### config.mk
export PLATFORM = ihp-sg13g2
export DESIGN_NAME = tdm_slot_sequencer
export DESIGN_NICKNAME = d
export VERILOG_FILES = /design/src/rtl/tdm_slot_sequencer.sv
export SDC_FILE = /design/constraint.sdc
export NUM_CORES = 1
export LEC_CHECK = 0
export BUFFER_PORTS_ARGS = -buffer_cell sg13g2_buf_1
export CAP_MARGIN = 20
export CORE_UTILIZATION = 60
export DETAILED_ROUTE_END_ITERATION = 16
export PLACE_DENSITY = 0.86
export SLEW_MARGIN = 15
export SYNTH_ARGS = -nofsm -noshare
export SYNTH_HDL_FRONTEND = slang
export SYNTH_SLANG_ARGS = --single-unit
### constraint.sdc
create_clock -name clk -period 2.8 [get_ports clk]
set_input_delay 0.84 -clock clk [delete_from_list [all_inputs] [get_ports clk]]
set_output_delay 0.84 -clock clk [all_outputs]
set_load 0.05 [all_outputs]
### src/rtl/tdm_slot_sequencer.sv
// ---------------------------------------------------------------------------
// tdm_slot_sequencer
//
// Frame aligner that feeds the 1-to-16 channel demultiplexer in the receive
// path. It hunts the serial TDM stream for the sync word and locks onto the
// frame. While framed, it forwards each payload bit together with the 4-bit
// select of the slot that bit belongs to. It checks the sync word at the end
// of every frame and drops back to hunting after MISS_LIMIT consecutive misses.
//
// Frame layout: 16 slots of BITS_PER_SLOT payload bits, then SYNC_W sync bits.
//
// Parameters:
//   SYNC_W         sync word length in bits (2..16)
//   SYNC_WORD      expected sync pattern, MSB received first
//   BITS_PER_SLOT  payload bits per slot (2..64)
//   MISS_LIMIT     consecutive bad sync words that drop lock (1..7)
//
// Ports:
//   clk          in   system clock, rising edge
//   rst_n        in   asynchronous active-low reset
//   bit_in       in   serial received bit
//   bit_valid    in   bit_in qualifier; only qualified cycles advance state
//   slot_enable  in   [15:0] per-slot output enable (TDM_SLOT_MASK_EN only)
//   data_out     out  payload bit to the demux (0 whenever data_valid=0)
//   select_out   out  [3:0] slot/channel index to the demux select
//   data_valid   out  data_out/select_out carry a payload bit
//   locked       out  frame lock indicator
//   frame_start  out  pulse with the first payload bit of slot 0
//   sync_err     out  pulse when a sync check fails
//
// Build option:
//   TDM_SLOT_MASK_EN  adds slot_enable; masked slots keep counting and still
//                     pulse frame_start, but produce data_valid=0, data_out=0.
// ---------------------------------------------------------------------------
module tdm_slot_sequencer #(
    parameter int                SYNC_W        = 8,
    parameter logic [SYNC_W-1:0] SYNC_WORD     = 8'hA5,
    parameter int                BITS_PER_SLOT = 8,
    parameter int                MISS_LIMIT    = 2
) (
    input  logic        clk,
    input  logic        rst_n,
    input  logic        bit_in,
    input  logic        bit_valid,
`ifdef TDM_SLOT_MASK_EN
    input  logic [15:0] slot_enable,
`endif
    output logic        data_out,
    output logic [3:0]  select_out,
    output logic        data_valid,
    output logic        locked,
    output logic        frame_start,
    output logic        sync_err
);

    localparam int BIT_W = (BITS_PER_SLOT > 1) ? $clog2(BITS_PER_SLOT) : 1;
    localparam int CHK_W = $clog2(SYNC_W);

    localparam logic [BIT_W-1:0] BIT_LAST = BIT_W'(BITS_PER_SLOT - 1);
    localparam logic [CHK_W-1:0] CHK_LAST = CHK_W'(SYNC_W - 1);
    localparam logic [2:0]       MISS_MAX = 3'(MISS_LIMIT);

    typedef enum logic [1:0] {
        HUNT,
        FRAME,
        CHECK
    } state_t;

    state_t            state;
    logic [SYNC_W-1:0] shift_reg;
    logic [BIT_W-1:0]  bit_cnt;
    logic [3:0]        slot_cnt;
    logic [CHK_W-1:0]  chk_cnt;
    logic [2:0]        miss_cnt;

    logic [SYNC_W-1:0] shift_next;
    logic [2:0]        miss_next;
    logic              slot_on;

    // The sync comparison includes the bit arriving this cycle, so a match is
    // acted on in the same qualified cycle as its last bit.
    assign shift_next = {shift_reg[SYNC_W-2:0], bit_in};
    assign miss_next  = miss_cnt + 3'd1;

    // Per-slot output gating; it does not affect counting or sync checking.
`ifdef TDM_SLOT_MASK_EN
    assign slot_on = slot_enable[slot_cnt];
`else
    assign slot_on = 1'b1;
`endif

    // Single sequencer: HUNT searches for the sync word bit by bit. FRAME
    // walks the 16 slots and emits registered payload bits. CHECK gathers the
    // next sync word and decides whether to keep, flywheel or drop the frame.
    // The pulse outputs default low each cycle, so idle (bit_valid=0) cycles
    // emit nothing and leave all counters untouched.
    always_ff @(posedge clk or negedge rst_n) begin
        if (!rst_n) begin
            state       <= HUNT;
            shift_reg   <= '0;
            bit_cnt     <= '0;
            slot_cnt    <= 4'd0;
            chk_cnt     <= '0;
            miss_cnt    <= 3'd0;
            data_out    <= 1'b0;
            select_out  <= 4'd0;
            data_valid  <= 1'b0;
            locked      <= 1'b0;
            frame_start <= 1'b0;
            sync_err    <= 1'b0;
        end else begin
            data_out    <= 1'b0;
            data_valid  <= 1'b0;
            frame_start <= 1'b0;
            sync_err    <= 1'b0;
            if (bit_valid) begin
                case (state)
                    HUNT: begin
                        shift_reg <= shift_next;
                        if (shift_next == SYNC_WORD) begin
                            state    <= FRAME;
                            slot_cnt <= 4'd0;
                            bit_cnt  <= '0;
                        end
                    end
                    FRAME: begin
                        data_valid  <= slot_on;
                        data_out    <= bit_in & slot_on;
                        select_out  <= slot_cnt;
                        frame_start <= (slot_cnt == 4'd0) && (bit_cnt == '0);
                        if (bit_cnt == BIT_LAST) begin
                            // Slot counter wraps 15 -> 0, which is where
                            // the next frame starts after the sync check.
                            bit_cnt  <= '0;
                            slot_cnt <= slot_cnt + 4'd1;
                            if (slot_cnt == 4'd15) begin
                                state   <= CHECK;
                                chk_cnt <= '0;
                            end
                        end else begin
                            bit_cnt <= bit_cnt + BIT_W'(1);
                        end
                    end
                    CHECK: begin
                        shift_reg <= shift_next;
                        chk_cnt   <= chk_cnt + CHK_W'(1);
                        if (chk_cnt == CHK_LAST) begin
                            if (shift_next == SYNC_WORD) begin
                                miss_cnt <= 3'd0;
                                locked   <= 1'b1;
                                state    <= FRAME;
                            end else begin
                                sync_err <= 1'b1;
                                if (miss_next == MISS_MAX) begin
                                    locked   <= 1'b0;
                                    miss_cnt <= 3'd0;
                                    state    <= HUNT;
                                end else begin
                                    // Flywheel: assume the frame timing
                                    // still holds.
                                    miss_cnt <= miss_next;
                                    state    <= FRAME;
                                end
                            end
                        end
                    end
                    default: state <= HUNT;
                endcase
            end
        end
    end

endmodule

==> summary.md, run 1 <==
| Metric | Value |
|---|---|
| Status | finished clean |
| Die X | 102 um |
| CTS tree | built |
| Clock Latency Late Sink | 0.23 ns |
| CP required | 2.91 ns |
| Reg-to-reg endpoint | miss_cnt[2] |
| Core box area | 4290 um^2 |
| RSZ-0062 raised after global routing | no |
| Hold path cells | 2 |
| Worst-Margin Slew | 0.324 ns |
| Routed WL | 3960 um |
| IO Pins | 13 |
| R2R depth | 4 |
| Port Buf Inserts | 12 |
| Max reg flops | 7 |
| Start point of the critical path | bit_valid |
| Final Skew | 0.00720 ns |
| CTS max path bufs | 2 |
| Max-cap violation count | 0 |
| Tapcell Cnt | 0 |
| Post-Syn Area | 2720 um^2 |
| Starting DRT DRC Count | 86 |
| CP endpoint kind | register |
| Final-report hold violation count | 0 |
| WL/cell | 22.5 um |
| Tcrit/Tclk final | 0.577 |
| Dpl hpwl | 3010 um |
| Crit-path max FO | 8 |
| Multi-input logic area | 1100 um^2 |
| Commonest register cell after synthesis | dfrbpq_1 |
| Setup TNS | 0 ns |
| Lkg Pwr | 101 nW |
| Die area | 10500 um^2 |
| Gpl congestion | 0.457 |
| Synth-to-layout area growth | 6.73% |
| Initial Util | 0.635 |
| Clock share of power | 0.123 |
| Share of the synthesized area in the top cell type | 0.558 |
| Core Rows | 17 |
| Inst Count DP | 166 |
| Synth Area per Inst | 18.0 um^2 |
| Die Height | 102 um |
| Number of diodes | 0 |
| Setup violation total in the final timing report | 0 |
| Crit path kind | primary input to register |
| Post-CTS sizing | 0 |
| Initial antenna violation count | 0 |
| Final cell count without fillers | 176 |
| Largest net degree at the start of global routing | 9 |
| Hold WC Path Type | register to register |
| Pins over their fanout limit | 0 |
| Most common cell in the netlist | dfrbpq_1 |
| Crit start category | primary input |
| Int Power | 0.945 mW |
| Share of cells above drive strength 1 | 0.0625 |
| Clk slew on worst S/H paths | 0.05 ns |
| Fill cell count | 206 |
| Grt ovf | 0 |
| Via/cell ratio | 6.64 |
| Slew Limit Fails | 0 |
| Register area share after synthesis | 0.558 |
| CTS root buf | buf_2 |
| F_max | 619 MHz |
| Register Area | 1520 um^2 |
| Layout Nets | 181 |
| CP Data Arrival Time | 1.73 ns |
| Power per Cell Area | 434 nW/um^2 |
| Number of buffers created by CTS | 9 |
| Worst Hold End | select_out[2] |
| Clk sink count | 31 |
| H-Tree Depth | 3 |
| Synth Instances | 151 |
| Yosys cell types | 26 |
| DRC | 0 |
| Synth Net Count | 155 |
| Gate power share | 0.214 |
| Peak VDD IR | 3.32 mV |
| Switching Fraction | 0.251 |
| Synth area leader | dfrbpq_1 |
| Most common library cells after synthesis | 31 x dfrbpq_1, 18 x o21ai_1, 11 x inv_1, 11 x mux2_1, 11 x nand2_1 |
| Post-CTS Setup Bufs | 0 |
| Synth warnings | 1 |
| Critical hold path startpoint | select_out[2] |
| Final ANT Viol Nets | 0 |
| GRT Total Usage | 0.0590 |
| Seq cells post-synth | 31 |
| Cts hold-fix bufs | 0 |
| Seq pwr share | 0.664 |
| First-pass GRT wire length | 6800 um |
| Tmin final | 1.61 ns |
| Reg2reg setup slack | 1.69 ns |
| Largest cells by area after synthesis | dfrbpq_1 56%, mux2_1 7.3%, o21ai_1 6.0% |
| Via count | 1168 |
| 1st-pass router iterations | 4 |
| Vias in the first global route | 1180 |
| Sw Pwr | 0.317 mW |
| Reg-to-reg critical path startpoint | chk_cnt[1] |
| Max transition margin | 0.871 |
-- power by group through the flow --
stage          clock (mW)  sequential, mW  combinational [mW]
6_report            0.155           0.837               0.269
5_1_grt             0.179           0.851               0.298
4_1_cts             0.159           0.840               0.270
3_5_place_dp            0           0.849               0.268
3_3_place_gp            0           0.840               0.259
2_1_floorplan           0           0.867               0.177
-- metrics by stage --
step | instance area (um^2) | power [mW] | hold slack, ns | utilization | setup WS [ns]
2_1_floorplan | 2720 | 1.04 | 0.277 | - | 1.30
3_5_place_dp | 2820 | 1.12 | 0.287 | 0.658 | 0.954
5_1_grt | 2910 | 1.33 | 0.316 | 0.678 | 1.10
6_report | 2910 | 1.26 | 0.292 | 0.678 | 1.19
4_1_cts | 2910 | 1.27 | 0.299 | 0.678 | 1.19
3_3_place_gp | 2820 | 1.10 | 0.272 | 0.658 | 1.04
-- worst max path at each step --
stage                       end  slack [ns]  cells past startpoint
floorplan           miss_cnt[1]        1.30                      4
global placement    miss_cnt[2]        1.04                      5
detailed placement  miss_cnt[1]        0.95                      5
CTS                 miss_cnt[1]        1.19                      5
global route        miss_cnt[2]        1.10                      5
finish              miss_cnt[2]        1.19                      5
-- cells by family after synthesis --
family                 Yosys count  share of synthesized area
AO/OA/AOI/OAI                   34                      0.125
flip-flops                      31                      0.558
multiplexers                    11                     0.0733
AND/OR/NAND/NOR                 57                      0.194
buffers and inverters           16                     0.0400
XOR/XNOR                         2                     0.0107
-- final cells by class --
cell class	count	share of cell area
clock buffer	9	0.0281
clock inverter	1	0.00187
inverter	11	0.0206
multi-input combinational	104	0.377
sequential	31	0.522
timing repair buffer	20	0.0499
-- worst max-delay path, stage by stage --
cell     delay [ns]
buf_1          0.13
nor2b_2        0.18
nand3_1        0.28
nor4_1         0.19
a21o_1         0.11
-- layer usage --
layer   part of all wire  track usage  vias up  routed length, um
Metal2              0.53        0.149      552               2100
Metal3              0.46       0.0942       17               1800
Metal4             0.013            0        0                 52
Metal5                 0            0        -                  0
Metal1                 -            -      599                  -
-- placed cells by master (no fill, tap or decap), types with 6 or more instances in the layout --
| cell | n |
|---|---|
| dfrbpq_1 | 31 |
| a21o_1 | 6 |
| buf_1 | 20 |
| and2_1 | 6 |
| nand2b_1 | 6 |
| nand3_1 | 6 |
| mux2_1 | 11 |
| inv_1 | 12 |
| nand2_1 | 11 |
| o21ai_1 | 18 |
| nor2_1 | 6 |
| buf_2 | 9 |
Power figures use the tool's default switching activity.
==> run 2, diff against run 1 <==
- CORE_UTILIZATION: 60 -> 52
- PLACE_DENSITY: 0.86 -> 0.79
- clock period: 2.8 -> 1.4 ns (I/O delays scaled with it)
==> summary.md, run 2 (synthesis results as in run 1) <==
| Metric | Value |
|---|---|
| Max reg flops | 7 |
| Power per Cell Area | 888 nW/um^2 |
| CTS root buf | buf_4 |
| Worst-Margin Slew | 0.220 ns |
| Grt ovf | 0 |
| Crit-path slowest cell | nor2b_2 |
| CP endpoint kind | register |
| CP required | 1.51 ns |
| Tcrit/Tclk final | 0.828 |
| Core Rows | 18 |
| CP Data Arrival Time | 1.27 ns |
| Fill cell count | 246 |
| GRT Total Usage | 0.0585 |
| Final-report hold violation count | 0 |
| Routed WL | 4200 um |
| Post-CTS sizing | 0 |
| Clock Latency Late Sink | 0.22 ns |
| Cells along the critical path | buf_1, nor2b_2, nand3_1, buf_1, nor4_1, a21o_1 |
| IO Pins | 13 |
| Cts hold-fix bufs | 0 |
| Die area | 11500 um^2 |
| Gpl congestion | 0.452 |
| Crit-path max FO | 8 |
| CTS tree | built |
| Core box area | 4900 um^2 |
| Layout Nets | 186 |
| Top Metal Used | Metal4 |
| Final ANT Viol Nets | 0 |
| Status | finished clean |
| F_max | 862 MHz |
| Metal3 Routed Length | 1760 um |
| Crit path top cell by count | buf_1 |
| Slew Limit Fails | 0 |
| First-pass GRT wire length | 7190 um |
| Tmin final | 1.16 ns |
| Share of cells above drive strength 1 | 0.0718 |
| Pins over their fanout limit | 0 |
| Via count | 1167 |
| Die X | 107 um |
| 1st-pass router iterations | 4 |
| Most frequent cells in the layout | 31 x dfrbpq_1, 23 x buf_1, 18 x o21ai_1, 12 x inv_1 |
| Wl on Metal2 | 2360 um |
| Vias in the first global route | 1178 |
| Tapcell Cnt | 0 |
| Initial Util | 0.556 |
| Peak VDD IR | 4.15 mV |
| Max transition margin | 0.912 |
| Final cell count without fillers | 181 |
| Clk sink count | 31 |
| Crit path kind | primary input to register |
| Routed wl Metal4 | 84 um |
| Die Height | 107 um |
| Largest net degree at the start of global routing | 9 |
| Via/cell ratio | 6.45 |
| DRC | 0 |
| Starting DRT DRC Count | 66 |
| WL/cell | 23.2 um |
| H-Tree Depth | 3 |
| Number of diodes | 0 |
| Crit start category | primary input |
| Final Skew | 0.00538 ns |
| RSZ-0062 raised after global routing | no |
| Number of buffers created by CTS | 9 |
| Hold WC Path Type | register to register |
| Most common library cell in the layout ignoring fill and taps | dfrbpq_1 |
| Setup TNS | 0 ns |
| Inst Count DP | 171 |
| Post-CTS Setup Bufs | 0 |
| Dpl hpwl | 3110 um |
| Port Buf Inserts | 12 |
| Synth-to-layout area growth | 10.5% |
| Max-cap violation count | 0 |
| CTS max path bufs | 2 |
| Lkg Pwr | 134 nW |
| Clk slew on worst S/H paths | 0.04 ns |
| Setup violation total in the final timing report | 0 |
| Min Hold Slack | 0.289 ns |
| Initial antenna violation count | 0 |
| Crit path largest cell delay | 0.18 ns |
## run 2: changes by cell type in the layout (fill, tap and decap cells not counted), sizes merged
cell,delta
buf,+5
## run 2: power by group
part	total, mW	internal [mW]	switching [mW]
clock network	0.441	0.237	0.204
registers	1.69	1.53	0.152
logic	0.547	0.240	0.308
total	2.67	2.01	0.664
## run 2: layout make-up
class | instances | area (um^2) | share of cell area
timing repair buffer | 25 | 200 | 0.0663
clock inverter | 1 | 5.44 | 0.00181
clock buffer | 9 | 131 | 0.0434
inverter | 11 | 59.9 | 0.0199
sequential | 31 | 1520 | 0.505
multi-input combinational | 104 | 1100 | 0.364
## run 2: metrics by stage
stage	power, mW	utilization	area, um^2	worst slack, ns
after floorplan	2.09	-	2720	0.319
after global placement	2.22	0.587	2870	0.104
after detailed placement	2.24	0.587	2870	0.0170
after CTS	2.69	0.614	3010	0.240
after global routing	2.81	0.614	3010	0.150
final	2.67	0.614	3010	0.240
## run 2: path summary, 6_finish.rpt
kind	startpoint	end	slack [ns]	cells past startpoint
min reg2reg	select_out[1]	select_out[1]	0.29	2
max in group asynchronous	rst_n	slot_cnt[2]	0.57	2
max reg2reg	chk_cnt[1]	miss_cnt[2]	0.35	5
min in group asynchronous	rst_n	bit_cnt[1]	0.55	1
max	bit_valid	miss_cnt[2]	0.24	6
min	select_out[1]	select_out[1]	0.29	2
## run 2: critical path: cells and delay by family
| family | cells | cell delay, ns |
|---|---|---|
| AO/OA/AOI/OAI | 1 | 0.10 |
| AND/OR/NAND/NOR | 3 | 0.46 |
| buffers and inverters | 2 | 0.29 |
## run 2: layer usage
metal	GRT usage	vias to the layer above
Metal5	0	-
Metal4	0	0
Metal3	0.0879	26
Metal2	0.154	527
Metal1	-	614
==> run 3, diff against run 2 <==
- CORE_UTILIZATION: 52 -> 58
- PLACE_DENSITY: 0.79 -> 0.83
- clock period: 1.4 -> 1.1 ns (I/O delays scaled with it)
==> summary.md, run 3 (synthesis results as in run 1) <==
| Metric | Value |
|---|---|
| Status | finished clean |
| Hold WC Path Type | register to register |
| 1st-pass router iterations | 4 |
| Peak VDD IR | 5.30 mV |
| Layout Nets | 193 |
| Cts hold-fix bufs | 0 |
| Post-CTS Setup Bufs | 0 |
| DRC | 0 |
| Number of buffers created by CTS | 9 |
| CTS tree | built |
| Cells along the critical path | and3_1, nand3_1, buf_4, nor2_1, mux2_1 |
| Via/cell ratio | 6.39 |
| Final ANT Viol Nets | 0 |
| Crit path largest cell delay | 0.24 ns |
| Core box area | 4380 um^2 |
| Fin area | 3040 um^2 |
| Clock Latency Late Sink | 0.23 ns |
| CP required | 1.20 ns |
| Power Total | 3.29 mW |
| Lkg Pwr | 101 nW |
| Crit-path max FO | 8 |
| Worst slack, placed | -0.112 ns |
| Die X | 104 um |
| Wl on Metal2 | 2500 um |
| Slew Limit Fails | 0 |
| CTS max path bufs | 2 |
| Final WS setup | 0.0630 ns |
| Initial Util | 0.622 |
| Final Skew | 0.0115 ns |
| GRT Total Usage | 0.0635 |
| Crit-path slowest cell | dfrbpq_1 |
| Port Buf Inserts | 12 |
| Power per Cell Area | 1080 nW/um^2 |
| Routed WL | 4530 um |
| Die area | 10700 um^2 |
| Vias in the first global route | 1180 |
| Gpl congestion | 0.452 |
| Most common library cell in the layout ignoring fill and taps | dfrbpq_1 |
| CP Data Arrival Time | 1.14 ns |
| Grt ovf | 0 |
| Die Height | 104 um |
| Pins over their fanout limit | 0 |
| Metal3 Routed Length | 1880 um |
| Tmin final | 1.04 ns |
| Synth-to-layout area growth | 11.7% |
| Initial antenna violation count | 0 |
| Setup TNS | 0 ns |
| CTS root buf | buf_2 |
| Fill cell count | 204 |
| Via count | 1201 |
| WL/cell | 24.1 um |
| Share of cells above drive strength 1 | 0.0957 |
| Post-CTS sizing | 0 |
| Dpl hpwl | 3460 um |
| Buf+Inv Stages, Crit Path | 1 |
| Clk slew on worst S/H paths | 0.06 ns |
| Tapcell Cnt | 0 |
| Most frequent cells in the layout | 31 x dfrbpq_1, 25 x buf_1, 18 x o21ai_1, 13 x buf_2, 12 x inv_1 |
| Top cell family by delay on the critical path | simple AND/OR/NAND/NOR gates |
| IO Pins | 13 |
| CP endpoint kind | register |
| Max-cap violation count | 0 |
| Crit path kind | register to register |
| Max reg flops | 7 |
| Core Rows | 17 |
| Max transition margin | 0.911 |
| H-Tree Depth | 3 |
| Setup violation total in the final timing report | 0 |
| Tcrit/Tclk final | 0.943 |
| Largest net degree at the start of global routing | 9 |
| Worst-Margin Slew | 0.224 ns |
| RSZ-0062 raised after global routing | no |
| F_max | 964 MHz |
| Clk sink count | 31 |
| Routed wl Metal4 | 121 um |
| Starting DRT DRC Count | 81 |
| Number of diodes | 0 |
| Placed cell areas | 2950 um^2 |
| First-pass GRT wire length | 7320 um |
| Fin util | 0.694 |
| Crit start category | register |
| Final-report hold violation count | 0 |
## run 3: changes by cell type in the layout (fill, tap and decap cells not counted)
cell and change:
buf_1 +2, buf_8 +1, buf_4 -8, buf_2 +12
## run 3: power by group
part	switching [mW]	internal, mW
Clock	0.241	0.163
Combinational	0.423	0.328
Sequential	0.186	1.95
Total	0.851	2.44
## run 3: worst paths after layout
check	slack (ns)	startpoint	cells after the start	end
max	0.06	chk_cnt[0]	5	miss_cnt[0]
min	0.29	select_out[2]	2	select_out[2]
max reg2reg	0.06	chk_cnt[0]	5	miss_cnt[0]
min reg2reg	0.29	select_out[2]	2	select_out[2]
max in group asynchronous	0.44	rst_n	3	sync_err
min in group asynchronous	0.35	rst_n	1	bit_cnt[2]
## run 3: final cells by class
cell class | count | area, um^2 | share of cell area
inverters | 11 | 59.9 | 0.0197
repair buffers | 32 | 279 | 0.0919
clock inverters | 1 | 5.44 | 0.00179
multi-input cells | 104 | 1100 | 0.360
flip-flops and latches | 31 | 1520 | 0.499
clock buffers | 9 | 81.6 | 0.0268
## run 3: worst reg2reg max path, stage delays in order (launching register included)
cell and delay [ns]:
dfrbpq_1 0.24, and3_1 0.18, nand3_1 0.12, buf_4 0.12, nor2_1 0.11, mux2_1 0.14
## run 3: layer usage
layer   GRT usage  vias to the layer above  part of all wire
Metal4          0                        4             0.027
Metal5          0                        -            0.0053
Metal3     0.0899                       36              0.41
Metal2      0.175                      534              0.55
Metal1          -                      627                 -
## run 3: metrics by stage
| stage | hold slack [ns] | instances |
|---|---|---|
| 3_3_place_gp | 0.269 | 178 |
| 3_5_place_dp | 0.276 | 178 |
| 6_report | 0.288 | 188 |
| 4_1_cts | 0.289 | 188 |
| 5_1_grt | 0.301 | 188 |
| 2_1_floorplan | 0.277 | 151 |
